### config.mk
export PLATFORM = ihp-sg13g2
export DESIGN_NAME = ifetch_byte_sequencer_flat
export DESIGN_NICKNAME = d
export VERILOG_FILES = /design/src/rtl/ifetch_pkg.sv /design/src/rtl/ifetch_byte_sequencer_if.sv /design/src/rtl/ifetch_assembler.sv /design/src/rtl/ifetch_byte_sequencer.sv /design/src/flat_wrapper.sv
export SDC_FILE = /design/constraint.sdc
export NUM_CORES = 1
export LEC_CHECK = 0
export ABC_AREA = 1
export ABC_CLOCK_PERIOD_IN_PS = 1100
export BUFFER_PORTS_ARGS = -buffer_cell sg13g2_buf_2
export CAP_MARGIN = 20
export CORE_MARGIN = 30
export CORE_UTILIZATION = 40
export CTS_CLUSTER_SIZE = 4
export DETAILED_ROUTE_END_ITERATION = 7
export HOLD_SLACK_MARGIN = 0.15
export SLEW_MARGIN = 10
export SYNTH_ARGS = -nofsm -noshare
export SYNTH_HDL_FRONTEND = slang
export SYNTH_SLANG_ARGS = --single-unit
### constraint.sdc
create_clock -name clk -period 1.1 [get_ports clk]
set_input_delay 0.22 -clock clk [delete_from_list [all_inputs] [get_ports clk]]
set_output_delay 0.22 -clock clk [all_outputs]
set_load 0.02 [all_outputs]
### src/rtl/ifetch_pkg.sv
// ifetch_pkg: shared constants and state encoding for the byte-serial instruction fetcher.
package ifetch_pkg;
    localparam int INSTR_W = 32;
    localparam int BYTE_W = 8;
    localparam int BYTES_PER_INSTR = 4;
    localparam int CNT_W = $clog2(BYTES_PER_INSTR);
    localparam int PC_STEP = 4;
    typedef enum logic [1:0] {S_IDLE = 2'd0, S_FETCH = 2'd1, S_FULL = 2'd2} state_t;
endpackage

### src/rtl/ifetch_byte_sequencer_if.sv
// ifetch_byte_sequencer_if: memory, redirect and decode-side handshake bundle of the fetcher.
interface ifetch_byte_sequencer_if #(parameter int ADDR_W = 8);
    import ifetch_pkg::*;
    logic mem_req;
    logic [ADDR_W-1:0] mem_addr;
    logic mem_ack;
    logic [BYTE_W-1:0] mem_rdata;
    logic redirect_valid;
    logic [ADDR_W-1:0] redirect_pc;
    logic id_valid;
    logic id_ready;
    logic [INSTR_W-1:0] id_instr;
    logic [ADDR_W-1:0] id_pc;
    modport master (
        output mem_req, mem_addr, id_valid, id_instr, id_pc,
        input mem_ack, mem_rdata, redirect_valid, redirect_pc, id_ready
    );
    modport slave (
        input mem_req, mem_addr, id_valid, id_instr, id_pc,
        output mem_ack, mem_rdata, redirect_valid, redirect_pc, id_ready
    );
endinterface

### src/rtl/ifetch_assembler.sv
// ifetch_assembler: collects acked bytes into a little-endian word and flags the last byte.
module ifetch_assembler
    import ifetch_pkg::*;
(
    input logic clk,
    input logic rst_n,
    input logic en,
    input logic clear,
    input logic [BYTE_W-1:0] rdata,
    output logic [CNT_W-1:0] byte_cnt,
    output logic [INSTR_W-1:0] asm_buf,
    output logic done
);
    assign done = en && byte_cnt == CNT_W'(BYTES_PER_INSTR - 1);
    always_ff @(posedge clk or negedge rst_n) begin
        if (!rst_n) begin
            byte_cnt <= '0;
            asm_buf <= '0;
        end else if (clear) begin
            byte_cnt <= '0;
            asm_buf <= '0;
        end else if (en) begin
            asm_buf[byte_cnt * BYTE_W +: BYTE_W] <= rdata;
            byte_cnt <= byte_cnt + 1'b1;
        end
    end
endmodule

### src/rtl/ifetch_byte_sequencer.sv
// ifetch_byte_sequencer: owns the PC, fetches 32-bit instructions a byte at a time and
// hands them to decode with one spare buffered instruction to ride out decode stalls.
module ifetch_byte_sequencer
    import ifetch_pkg::*;
#(
    parameter int ADDR_W = 8,
    parameter logic [ADDR_W-1:0] RESET_PC = '0
) (
    input logic clk,
    input logic rst_n,
    ifetch_byte_sequencer_if.master bus
);
    state_t state_q, state_d;
    logic [ADDR_W-1:0] pc_q, pc_d, asm_pc_q, asm_pc_d, id_pc_q, id_pc_d;
    logic [INSTR_W-1:0] instr_q, instr_d, asm_buf;
    logic valid_q, valid_d, done, slot_free, fetch;
    logic [CNT_W-1:0] byte_cnt;

    assign fetch = state_q == S_FETCH;
    assign slot_free = !valid_q || bus.id_ready;
    assign bus.mem_req = fetch;
    assign bus.mem_addr = fetch ? {pc_q[ADDR_W-1:2], byte_cnt} : '0;
    assign bus.id_valid = valid_q;
    assign bus.id_instr = instr_q;
    assign bus.id_pc = id_pc_q;

    // A redirect in the same cycle as an ack must not land that stale byte.
    ifetch_assembler u_asm (
        .clk(clk),
        .rst_n(rst_n),
        .en(fetch && bus.mem_ack && !bus.redirect_valid),
        .clear(bus.redirect_valid),
        .rdata(bus.mem_rdata),
        .byte_cnt(byte_cnt),
        .asm_buf(asm_buf),
        .done(done)
    );

    always_comb begin
        state_d = state_q;
        pc_d = pc_q;
        asm_pc_d = asm_pc_q;
        valid_d = valid_q && !bus.id_ready;
        instr_d = instr_q;
        id_pc_d = id_pc_q;
        if (bus.redirect_valid) begin
            state_d = S_FETCH;
            pc_d = {bus.redirect_pc[ADDR_W-1:2], 2'b00};
            valid_d = 1'b0;
        end else if (state_q == S_IDLE) begin
            state_d = S_FETCH;
        end else if (fetch && done) begin
            pc_d = pc_q + ADDR_W'(PC_STEP);
            if (slot_free) begin
                instr_d = {bus.mem_rdata, asm_buf[INSTR_W-BYTE_W-1:0]};
                id_pc_d = pc_q;
                valid_d = 1'b1;
            end else begin
                state_d = S_FULL;
                asm_pc_d = pc_q;
            end
        end else if (state_q == S_FULL && bus.id_ready) begin
            state_d = S_FETCH;
            instr_d = asm_buf;
            id_pc_d = asm_pc_q;
            valid_d = 1'b1;
        end
    end

    always_ff @(posedge clk or negedge rst_n) begin
        if (!rst_n) begin
            state_q <= S_IDLE;
            pc_q <= {RESET_PC[ADDR_W-1:2], 2'b00};
            asm_pc_q <= '0;
            valid_q <= 1'b0;
            instr_q <= '0;
            id_pc_q <= '0;
        end else begin
            state_q <= state_d;
            pc_q <= pc_d;
            asm_pc_q <= asm_pc_d;
            valid_q <= valid_d;
            instr_q <= instr_d;
            id_pc_q <= id_pc_d;
        end
    end
endmodule

### src/flat_wrapper.sv
// flat-port wrapper written by rule: the top's interface ports become plain ports
module ifetch_byte_sequencer_flat import ifetch_pkg::*;
#(
    parameter int ADDR_W = 8,
    parameter logic [ADDR_W-1:0] RESET_PC = '0
)
  (clk, rst_n, bus_mem_req, bus_mem_addr, bus_id_valid, bus_id_instr, bus_id_pc, bus_mem_ack, bus_mem_rdata, bus_redirect_valid, bus_redirect_pc, bus_id_ready);
  ifetch_byte_sequencer_if #(.ADDR_W(ADDR_W)) bus_i ();
  input logic clk;
  input logic rst_n;
  output wire logic [$bits(bus_i.mem_req)-1:0] bus_mem_req;
  output wire logic [$bits(bus_i.mem_addr)-1:0] bus_mem_addr;
  output wire logic [$bits(bus_i.id_valid)-1:0] bus_id_valid;
  output wire logic [$bits(bus_i.id_instr)-1:0] bus_id_instr;
  output wire logic [$bits(bus_i.id_pc)-1:0] bus_id_pc;
  input wire logic [$bits(bus_i.mem_ack)-1:0] bus_mem_ack;
  input wire logic [$bits(bus_i.mem_rdata)-1:0] bus_mem_rdata;
  input wire logic [$bits(bus_i.redirect_valid)-1:0] bus_redirect_valid;
  input wire logic [$bits(bus_i.redirect_pc)-1:0] bus_redirect_pc;
  input wire logic [$bits(bus_i.id_ready)-1:0] bus_id_ready;
  assign bus_mem_req = bus_i.mem_req;
  assign bus_mem_addr = bus_i.mem_addr;
  assign bus_id_valid = bus_i.id_valid;
  assign bus_id_instr = bus_i.id_instr;
  assign bus_id_pc = bus_i.id_pc;
  assign bus_i.mem_ack = bus_mem_ack;
  assign bus_i.mem_rdata = bus_mem_rdata;
  assign bus_i.redirect_valid = bus_redirect_valid;
  assign bus_i.redirect_pc = bus_redirect_pc;
  assign bus_i.id_ready = bus_id_ready;
  ifetch_byte_sequencer #(.ADDR_W(ADDR_W), .RESET_PC(RESET_PC)) u_core (.clk(clk), .rst_n(rst_n), .bus(bus_i));
endmodule
# --- Word level (Yosys, flattened, before mapping) ---
# Index checks and enable logic that the tools add are counted.
# Widths: inputs -> output; s select.
totals:
  n_memories: 0
  in_bits: 21
  output_inout_bits: 50
  rom_bits: 0
  ramBits: 0
  regBits: 93
  latchBits: 0
  word_cells: 66
op_classes:
  n_lt_le_gt_ge: 0
  add_sub_neg: 3
  multipliers: 0
  bitwise_logic: 3
  n_reduce_logical: 19
  n_eq_ne: 6
  n_shift: 2
  mux: 25
  div_mod_pow: 0
op_table:
  columns: ["operator", "count"]
  rows:
  - ["$mux 32", 5]
  - ["$mux 8", 7]
  - ["$neg 5->34", 1]
  - ["$shift 8x34->32 const A", 1]
  - ["$shiftx 8x34->32", 1]
  - ["$bwmux 32", 1]
  - ["$mux 2", 7]
  - ["$add 8x3->8 const B", 1]
  - ["$reduce_and 4->1", 2]
  - ["$logic_and 1x1->1", 6]
  - ["$reduce_bool 2->1", 3]
  - ["$mux 1", 5]
  - ["$eq 2x2->1 const B", 2]
  - ["$ne 4x4->1 const B", 1]
  - ["$reduce_and 2->1", 2]
  - ["$reduce_bool 4->1", 1]
  - ["$logic_not 1->1", 3]
  - ["$not 1->1", 3]
  - ["$add 2x1->2 const B", 1]
  - ["$eq 2x1->1 const B", 1]
  - ["$logic_not 2->1", 1]
  - ["$ne 2x1->1 const B", 1]
  - ["$ne 2x2->1 const B", 1]
  - ["$logic_or 1x1->1", 1]

# --- Longest topological paths before layout ---
# Gate-level depths: netlist of the first run.
logic_depth:
  ltp_word: 8
  mapped_depth: 11
  depth_no_buf: 8

# --- Modules after synthesis ---
# A second synthesis of the first run with hierarchy kept.
unflattened:
  cells_unflattened: 471
  area_unflattened_um2: 7676.6
modules_own_cells:
  columns: ["mod", "cells_each", "area_per_inst_um2", "n_inst", "seq_area_each_um2"]
  rows:
  - ["ifetch_byte_sequencer", 308, 4724.5, 1, 2596.4]
  - ["ifetch_assembler", 163, 2952.0, 1, 1665.6]

# --- Least setup slack after synthesis of the first run ---
# No wires, ideal clock.
synth_timing:
  kind: "register -> register"
  start: "register u_core.state_q[1]"
  end: "register u_core.instr_q[11] (netlist: u_core.bus.id_instr[11])"
  setup_time_ns: 0.116
  stages_incl_launch_ff: 11
  n_path_buf: 3
  t_required_ns: 0.984
  setup_slack_ns: -0.010
  synth_period_minus_slack_ns: 1.110
  arrival_time_ns: 0.993
  path_cell_list: "dfrbpq_1 inv_2 nand2_2 nor2b_2 buf_8 nand3_1 nand3_1 buf_8 buf_8 nand2_2 nand2_1"
synth_between:
  elab_chain_cells: 7
  word_cells_on_any_way: 13
synth_lines:
  columns: ["element", "line", "text"]
  rows:
  - ["start, declared", "ifetch_byte_sequencer.sv:13", "state_t state_q, state_d;"]
  - ["start signal, assigned", "ifetch_byte_sequencer.sv:79", "state_q <= state_d;"]
  - ["$eq 2x1->1", "ifetch_byte_sequencer.sv:19", "assign fetch = state_q == S_FETCH;"]
  - ["$logic_and 1x1->1 (2 in series)", "ifetch_byte_sequencer.sv:31", ".en(fetch && bus.mem_ack && !bus.redirect_valid),"]
  - ["$logic_and 1x1->1", "ifetch_assembler.sv:14", "assign done = en && byte_cnt == CNT_W'(BYTES_PER_INSTR - 1);"]
  - ["$logic_and 1x1->1", "ifetch_byte_sequencer.sv:52", "end else if (fetch && done) begin"]
  - ["$ne 2x1->1 (no line) / $reduce_bool 2->1 (equally long branches)", null, null]
  - ["$reduce_and 4->1 (no line)", null, null]
  - ["end signal, assigned", "ifetch_byte_sequencer.sv:83", "instr_q <= instr_d;"]
  - ["end, declared", "ifetch_byte_sequencer.sv:15", "logic [INSTR_W-1:0] instr_q, instr_d, asm_buf;"]
# Parallel ways exist; a longest one is shown, timed or not.
# A chain may end at the register's enable or synchronous reset.

# --- Worst setup path after layout of the first run ---
layout_timing:
  start: "register u_core.state_q[0]"
  end: "register u_core.instr_q[3] (netlist: u_core.bus.id_instr[3])"
# Same word-level chain as after synthesis.

==> results of run 1 <==
==> worst reg2reg max path: stages, from the launching register on <==
cell and delay, ns:
sg13g2_dfrbpq_1 0.21, sg13g2_nand2_2 0.09, sg13g2_nor2b_2 0.09, sg13g2_nand3_1 0.15, sg13g2_buf_1 0.11, sg13g2_nand2_2 0.04
sg13g2_nor2b_2 0.06, sg13g2_buf_8 0.11, sg13g2_buf_8 0.09, sg13g2_nand2_1 0.04, sg13g2_nand2_2 0.04
==> registers in the layout, summed over array words and instances (netlist names) <==
signal / flops
u_core.asm_pc_q: 6
u_core.bus.id_instr: 32
u_core.state_q: 2
u_core.u_asm.asm_buf: 32
u_core.pc_q: 6
u_core.bus.id_pc: 6
u_core.u_asm.byte_cnt: 2
u_core.bus.id_valid: 1
==> synthesized netlist by cell type <==
| library cell | count | share of area |
|---|---|---|
| sg13g2_nand2_1 | 159 | 0.16 |
| sg13g2_dfrbpq_1 | 87 | 0.61 |
| sg13g2_o21ai_1 | 45 | 0.058 |
| sg13g2_inv_1 | 30 | 0.023 |
| sg13g2_nor2_1 | 30 | 0.031 |
| sg13g2_nand2_2 | 23 | 0.036 |
| sg13g2_nand3_1 | 11 | 0.014 |
| sg13g2_buf_1 | 9 | 0.0093 |
| sg13g2_and2_1 | 8 | 0.010 |
| sg13g2_a21oi_1 | 5 | 0.0065 |
| sg13g2_buf_8 | 5 | 0.017 |
| sg13g2_nor3_1 | 3 | 0.0039 |
| sg13g2_a22oi_1 | 2 | 0.0031 |
| sg13g2_buf_4 | 2 | 0.0041 |
| sg13g2_nor2b_2 | 2 | 0.0036 |
| sg13g2_xnor2_1 | 2 | 0.0041 |
| sg13g2_buf_2 | 1 | 0.0013 |
| sg13g2_inv_2 | 1 | 0.0010 |
| sg13g2_nor2b_1 | 1 | 0.0013 |
| sg13g2_tielo | 1 | 0.0010 |
==> metal layers <==
metal / vias up / wire length (um) / global-route usage
Metal1: 1692 / - / -
Metal2: 1356 / 7438 / 0.1228
Metal3: 49 / 6132 / 0.08306
Metal4: 0 / 254 / 0.002653
Metal5: - / 0 / 0
==> how the worst max path moves through the flow <==
stage | endpoint | slack, ns
after floorplan | u_core.bus.id_instr[11] | 0.0001
after global placement | u_core.bus.id_instr[14] | -0.03
after detailed placement | u_core.bus.id_instr[14] | -0.07
after CTS | bus_mem_addr[2] | -0.02
after global routing | u_core.bus.id_instr[14] | -0.12
final | u_core.bus.id_instr[3] | -0.03
==> logic make-up after synthesis <==
kind of cell	count (synthesis)	synth area share
xor gates and xnor gates	2	0.004134
AOI/OAI and AO/OA	52	0.06769
other	1	0.001034
DFF	87	0.6070
buffers and inverters	48	0.05581
and+or+nand+nor	237	0.2643
==> placed cells by master, fill, tap and decap left out, types with 3 or more instances in the layout <==
cell,instances
sg13g2_nand2_2,75
sg13g2_dlygate4sd3_1,8
sg13g2_nor2_1,23
sg13g2_dfrbpq_1,86
sg13g2_and2_1,8
sg13g2_nand3_1,11
sg13g2_a21oi_1,3
sg13g2_buf_1,25
sg13g2_buf_8,35
sg13g2_inv_1,37
sg13g2_buf_2,77
sg13g2_buf_4,5
sg13g2_o21ai_1,45
sg13g2_buf_16,6
sg13g2_nor2_2,7
sg13g2_nand2_1,107
==> metrics by stage <==
stage | util | setup WS [ns]
4_1_cts | 0.5122 | -0.02034
2_1_floorplan | - | 0.0001094
6_report | 0.5470 | -0.03318
5_1_grt | 0.5470 | -0.1219
3_3_place_gp | 0.4762 | -0.02671
3_5_place_dp | 0.4762 | -0.07111
==> power breakdown <==
group	internal, mW	switching [mW]
Clock	1.12	0.811
Combinational	0.262	0.343
Sequential	4.44	0.0518
Total	5.82	1.21
==> cell type report <==
| cell class | count | area, um2 | area share |
|---|---|---|---|
| Clock buffer | 17 | 391.9 | 0.04224 |
| Clock inverter | 9 | 48.99 | 0.005280 |
| Inverter | 31 | 177.8 | 0.01916 |
| Multi-Input combinational cell | 291 | 2593 | 0.2794 |
| Sequential cell | 87 | 4264 | 0.4595 |
| Tie cell | 2 | 14.52 | 0.001564 |
| Timing Repair Buffer | 139 | 1789 | 0.1928 |
==> repair_timing <==
action | 4_1_cts | 5_1_grt
pin swaps | 2 | 7
endpoints found under the hold margin | 8 | 1
setup endpoints to repair | 19 | 66
hold buffers | 8 | 1
resized for setup | 6 | 88
setup buffers | 2 | 6
==> impl_table.tex, run 1 <==
\begin{tabular}{lr}
\hline
Metric & Value \\
\hline
\multicolumn{2}{l}{\textbf{Logic synthesis}} \\
\quad Distinct cells, synth & 20 \\
\quad Total of flip-flops plus latches after synthesis & 87 \\
\quad Number of instances in the synthesized netlist & 427 \\
\quad Yosys warning count & 1 \\
\quad Post-synth design cell area & between 7000 and 8000 um2 \\
\quad Mean cell area of the mapped netlist & 16.44 um2 \\
\quad Seq/Total Area, Yosys & 0.6070 \\
\multicolumn{2}{l}{\textbf{Critical path}} \\
\quad Crit path buf inv count & 3 \\
\quad Worst setup SP type & register \\
\quad R2r worst-path depth & 10 \\
\quad CP Depth & 10 \\
\quad Classification of the worst setup path & register to register \\
\quad Critical-path top delay cell & sg13g2\_dfrbpq\_1 \\
\quad Reg2reg start & u\_core.state\_q[0] \\
\quad Crit-path max cell delay & 0.21 ns \\
\quad Setup crit start & u\_core.state\_q[0] \\
\quad Setup slack of the most critical reg-to-reg path & -0.03 ns \\
\quad Worst path arrival time & around 1.4 ns \\
\quad Data required time at the worst endpoint & 1.32 ns \\
\quad Critical path fanouts, max & 8 \\
\quad Worst R2R End & u\_core.bus.id\_instr[3] \\
\quad Cell-by-cell trace of the critical path & nand2\_2 > nor2b\_2 > nand3\_1 > buf\_1 > nand2\_2 > nor2b\_2 > buf\_8 > buf\_8 > nand2\_1 > nand2\_2 \\
\quad Cell family with the largest share of critical-path delay & simple AND/OR/NAND/NOR gates \\
\quad Endpoint class of the critical path & register \\
\quad Most frequent cell on the critical path & sg13g2\_nand2\_2 \\
\multicolumn{2}{l}{\textbf{Run}} \\
\quad Max-cap violation count & 0 \\
\multicolumn{2}{l}{\textbf{Place}} \\
\quad Final HPWL from detailed placement & 10.71 mm \\
\quad Area post-placement & 8078 um2 \\
\quad Global placement routability congestion & 0.5187 \\
\quad Number of placed instances with taps included & 534 \\
\quad Quantity of I/O buffers inserted on ports & 66 \\
\multicolumn{2}{l}{\textbf{Floorplanning}} \\
\quad Taps Inserted & 0 \\
\quad Full die area & approximately 37000 um2 \\
\quad Number of top-level pins & 71 \\
\quad Core area & approximately 17000 um2 \\
\quad Row Count & 34 \\
\quad Horizontal die dimension & 192.5 um \\
\quad Starting utilization of the core area & 0.4139 \\
\quad Die height & 192.5 um \\
\multicolumn{2}{l}{\textbf{Detailed routing}} \\
\quad Number of DRC markers in iteration 0 & between 100 and 150 \\
\quad Via count & 3097 \\
\quad TritonRoute pass-1 iters & 4 \\
\quad Total DRC errors in the routed layout & 0 \\
\quad Detailed Route WL & 13.83 mm \\
\quad Drt wl/cell & 24.00 um \\
\quad Via density per instance & 5.377 \\
\quad Antenna viol nets, final & 0 \\
\multicolumn{2}{l}{\textbf{Timing}} \\
\quad Post-Route Skew & 0.003690 ns \\
\quad Post-layout min period & 1.133 ns \\
\quad Max-Slew Margin vs Limit & 0.9114 \\
\quad Max-fanout violation count & 1 \\
\quad Minimum setup slack in the final design & -0.03318 ns \\
\quad Accumulated negative setup slack & -0.4573 ns \\
\quad Minimum hold slack & 0.1628 ns \\
\quad Highest achievable clock rate & 0.8825 GHz \\
\quad Slew at the pin closest to its max-slew limit & 0.2222 ns \\
\quad Share of the clock period used by the worst path after layout & 1.030 \\
\quad Unrepaired setup endpoints after global routing & yes \\
\quad Max-slew violations & 0 \\
\quad Total setup violations reported at the end of the flow & 32 \\
\quad Hold Fails Final Rpt & 0 \\
\multicolumn{2}{l}{\textbf{Finish}} \\
\quad \# nets final & 590 \\
\quad Non-filler instance count after layout & $\sim$580 \\
\quad Fraction of final layout cells with drive strength greater than 1 & 0.3715 \\
\quad Number of antenna cells inserted & 0 \\
\quad Fill count & 923 \\
\quad Area added between synthesis and finish & 32.14\% \\
\quad Final non-filler cell area & about 9300 um2 \\
\multicolumn{2}{l}{\textbf{Clock tree}} \\
\quad Clock slew seen by the registers of the worst setup and hold paths & 0.04 ns \\
\quad Number of buffers created by CTS & 17 \\
\quad Worst-Skew Late Latency & 0.33 ns \\
\quad Clock tree from TritonCTS & done \\
\quad Clk sinks & 87 \\
\quad H-tree level count & 4 \\
\quad Clk Tree Root Cell & sg13g2\_buf\_4 \\
\quad Max Buffers Root-to-Sink & 2 \\
\multicolumn{2}{l}{\textbf{Global routing}} \\
\quad Via count of the first global-routing pass & 3230 \\
\quad GR Util All Layers & 0.05100 \\
\quad Remaining global-route overflow & 0 \\
\quad Largest net degree at the start of global routing & 17 \\
\quad Global-route wire length before repair & 21.32 mm \\
\quad Antenna violations before repair & 0 \\
\multicolumn{2}{l}{\textbf{Pwr}} \\
\quad Worst VDD drop & between 10 and 15 mV \\
\quad P\_leak & 549.5 nW \\
\quad Sum of internal, switching and leakage power & between 7 and 8 mW \\
\quad Pwr dens & 757.6 nW/um2 \\
\multicolumn{2}{l}{\textbf{Min path}} \\
\quad Class of the most critical hold timing path & input port to asynchronous set/reset pin \\
\multicolumn{2}{l}{\textbf{Status}} \\
\quad Violations in the final reports & max-fanout violations, negative setup slack \\
\quad Outcome & complete, but fails checks \\
\hline
\end{tabular}
Note: power is estimated with default switching activity, not from simulation.
==> inputs of run 2 (changes only) <==
--- a/config.mk
+++ b/config.mk
@@ -11,6 +11,7 @@
 export CAP_MARGIN = 20
 export CORE_MARGIN = 30
 export CORE_UTILIZATION = 40
+export CTS_BUF_LIST = sg13g2_buf_16
 export CTS_CLUSTER_SIZE = 4
 export DETAILED_ROUTE_END_ITERATION = 7
 export HOLD_SLACK_MARGIN = 0.15
==> run 2 against run 1 <==
Effect of this change: the flow still finishes with violations (max-fanout violations, negative setup slack); total power increased by 18%; worst hold slack improved by 0.047 ns; combinational power decreased by 10%; cell count decreased by 1.0%; cell area increased by 1.9%; critical endpoint is now u_core.bus.id_instr[2]; largest cell class unchanged.
==> impl_table.tex, run 2 (synthesized netlist as in run 1, its figures left out) <==
\begin{tabular}{lr}
\hline
Metric & Value \\
\hline
\multicolumn{2}{l}{\textbf{Status}} \\
\quad Outcome & complete, but fails checks \\
\quad Violations in the final reports & max-fanout violations, negative setup slack \\
\multicolumn{2}{l}{\textbf{Detailed routing}} \\
\quad Via count & roughly 3100 \\
\quad Via density per instance & 5.451 \\
\quad TritonRoute pass-1 iters & 4 \\
\quad Total DRC errors in the routed layout & 0 \\
\quad Drt wl/cell & 24.64 um \\
\quad Number of DRC markers in iteration 0 & 97 \\
\quad Detailed Route WL & 14.04 mm \\
\quad Antenna viol nets, final & 0 \\
\multicolumn{2}{l}{\textbf{Critical path}} \\
\quad Critical path fanouts, max & 8 \\
\quad Endpoint class of the critical path & register \\
\quad R2r worst-path depth & 11 \\
\quad Worst path arrival time & 1.21 ns \\
\quad Setup slack of the most critical reg-to-reg path & -0.004 ns \\
\quad Worst setup SP type & register \\
\quad End point of the critical path & u\_core.bus.id\_instr[2] \\
\quad Reg2reg start & u\_core.state\_q[1] \\
\quad Setup crit start & u\_core.state\_q[1] \\
\quad Classification of the worst setup path & register to register \\
\quad Worst R2R End & u\_core.bus.id\_instr[2] \\
\quad Data required time at the worst endpoint & between 1 and 1.5 ns \\
\multicolumn{2}{l}{\textbf{Clock tree}} \\
\quad Number of buffers created by CTS & 17 \\
\quad Clock tree from TritonCTS & done \\
\quad Worst-Skew Late Latency & 0.22 ns \\
\quad H-tree level count & 4 \\
\quad Clock slew seen by the registers of the worst setup and hold paths & 0.02 ns \\
\quad Clk sinks & 87 \\
\quad Max Buffers Root-to-Sink & 2 \\
\quad Clk Tree Root Cell & sg13g2\_buf\_16 \\
\multicolumn{2}{l}{\textbf{Timing}} \\
\quad Slew at the pin closest to its max-slew limit & $\sim$0.22 ns \\
\quad Unrepaired setup endpoints after global routing & yes \\
\quad Max-Slew Margin vs Limit & 0.9115 \\
\quad Minimum setup slack in the final design & -0.004074 ns \\
\quad Post-Route Skew & 0.01631 ns \\
\quad Max-slew violations & 0 \\
\quad Post-layout min period & 1.104 ns \\
\quad Hold Fails Final Rpt & 0 \\
\quad Highest achievable clock rate & 0.9057 GHz \\
\quad Total setup violations reported at the end of the flow & 1 \\
\quad Max-fanout violation count & 1 \\
\quad Share of the clock period used by the worst path after layout & 1.004 \\
\quad Minimum hold slack & 0.2095 ns \\
\quad Accumulated negative setup slack & -0.004074 ns \\
\multicolumn{2}{l}{\textbf{Floorplanning}} \\
\quad Horizontal die dimension & 192.5 um \\
\quad Number of top-level pins & 71 \\
\quad Starting utilization of the core area & 0.4139 \\
\quad Row Count & 34 \\
\quad Core area & 16960 um2 \\
\quad Full die area & 37050 um2 \\
\quad Taps Inserted & 0 \\
\quad Die height & between 150 and 200 um \\
\multicolumn{2}{l}{\textbf{Pwr}} \\
\quad Worst VDD drop & 7.753 mV \\
\quad P\_leak & roughly 550 nW \\
\quad Sum of internal, switching and leakage power & 8.290 mW \\
\quad Pwr dens & between 800 and 900 nW/um2 \\
\multicolumn{2}{l}{\textbf{Finish}} \\
\quad \# nets final & between 500 and 600 \\
\quad Most frequent standard cell in the layout excluding fill and tap cells & sg13g2\_nand2\_1 \\
\quad Non-filler instance count after layout & 570 \\
\quad Fraction of final layout cells with drive strength greater than 1 & 0.3754 \\
\quad Final non-filler cell area & 9457 um2 \\
\quad Fill count & 900 \\
\quad Number of antenna cells inserted & 0 \\
\quad Area added between synthesis and finish & 34.68\% \\
\quad Leading cell types in the layout, fill and taps excluded & 102 x sg13g2\_nand2\_1, 85 x sg13g2\_dfrbpq\_1, 83 x sg13g2\_buf\_2 \\
\quad Final cell utilization of the core & 0.5574 \\
\multicolumn{2}{l}{\textbf{Global routing}} \\
\quad Global-route wire length before repair & 21.34 mm \\
\quad Via count of the first global-routing pass & 3193 \\
\quad Antenna violations before repair & 0 \\
\quad Remaining global-route overflow & 0 \\
\quad Largest net degree at the start of global routing & 17 \\
\quad GR Util All Layers & 0.05132 \\
\multicolumn{2}{l}{\textbf{Place}} \\
\quad Number of placed instances with taps included & 534 \\
\quad Worst setup timing slack at the placement stage & -0.07111 ns \\
\quad Quantity of I/O buffers inserted on ports & 66 \\
\quad Area post-placement & about 8100 um2 \\
\quad Final HPWL from detailed placement & around 11 mm \\
\quad Global placement routability congestion & between 0.5 and 0.6 \\
\multicolumn{2}{l}{\textbf{Run}} \\
\quad Max-cap violation count & 0 \\
\multicolumn{2}{l}{\textbf{Min path}} \\
\quad Class of the most critical hold timing path & input port to register \\
\hline
\end{tabular}
run 2: changes by cell type in the layout (fill, tap and decap cells not counted), moves of 3 or more:
cell                  delta
sg13g2_nand2_2           +5
sg13g2_buf_2             +6
sg13g2_buf_1             +3
sg13g2_nor2_2            -4
sg13g2_buf_16           +18
sg13g2_nand2_1           -5
sg13g2_dlygate4sd3_1     -8
sg13g2_buf_8            -24
sg13g2_nor2_1            +4
run 2: routing by layer:
metal,global-route usage,wire length [um]
Metal5,0,0
Metal2,0.1248,7636
Metal3,0.08466,6252
Metal4,0,154
run 2: critical path, stage by stage, from the launching register on:
cell	delay (ns)
sg13g2_dfrbpq_2	0.19
sg13g2_inv_2	0.04
sg13g2_nand2_2	0.05
sg13g2_nor2b_2	0.08
sg13g2_nand3_1	0.14
sg13g2_buf_1	0.11
sg13g2_nand2_2	0.04
sg13g2_nor2b_2	0.06
sg13g2_buf_8	0.12
sg13g2_buf_16	0.09
sg13g2_nand2_2	0.03
sg13g2_nand2_1	0.05
run 2: report_power, final:
group          switching (mW)  internal, mW
combinational           0.331         0.213
clock                   0.987          2.25
sequential             0.0527          4.45
total                    1.37          6.92
run 2: how the worst min path moves through the flow:
| stage | depth (start not counted) | to | from | slack [ns] |
|---|---|---|---|---|
| final | 3 | u_core.pc_q[2] | bus_redirect_pc[2] | 0.21 |
| after global routing | 3 | u_core.pc_q[2] | bus_redirect_pc[2] | 0.22 |
| after CTS | 3 | u_core.pc_q[2] | bus_redirect_pc[2] | 0.19 |
| after detailed placement | 2 | u_core.bus.id_instr[17] | u_core.u_asm.asm_buf[17] | 0.28 |
| after global placement | 2 | u_core.u_asm.asm_buf[9] | u_core.u_asm.asm_buf[9] | 0.28 |
| after floorplan | 2 | u_core.bus.id_instr[0] | u_core.u_asm.asm_buf[0] | 0.26 |
run 2: final cells by class:
| class | instances | area [um2] | share of cell area |
|---|---|---|---|
| tie | 2 | 14.52 | 0.001535 |
| clock buffer | 17 | 771.1 | 0.08154 |
| timing repair buffer | 133 | 1591 | 0.1683 |
| clock inverter | 9 | 48.99 | 0.005180 |
| inverter | 31 | 174.2 | 0.01842 |
| sequential | 87 | 4266 | 0.4511 |
| multi-input combinational | 291 | 2591 | 0.2740 |
run 2: timing repair:
item	CTS	global route
gates resized for setup	1	84
hold buffers	0	0
hold endpoints to repair	0	0
endpoints found under the setup margin	11	59
setup buffers	1	9
pin swaps	2	7
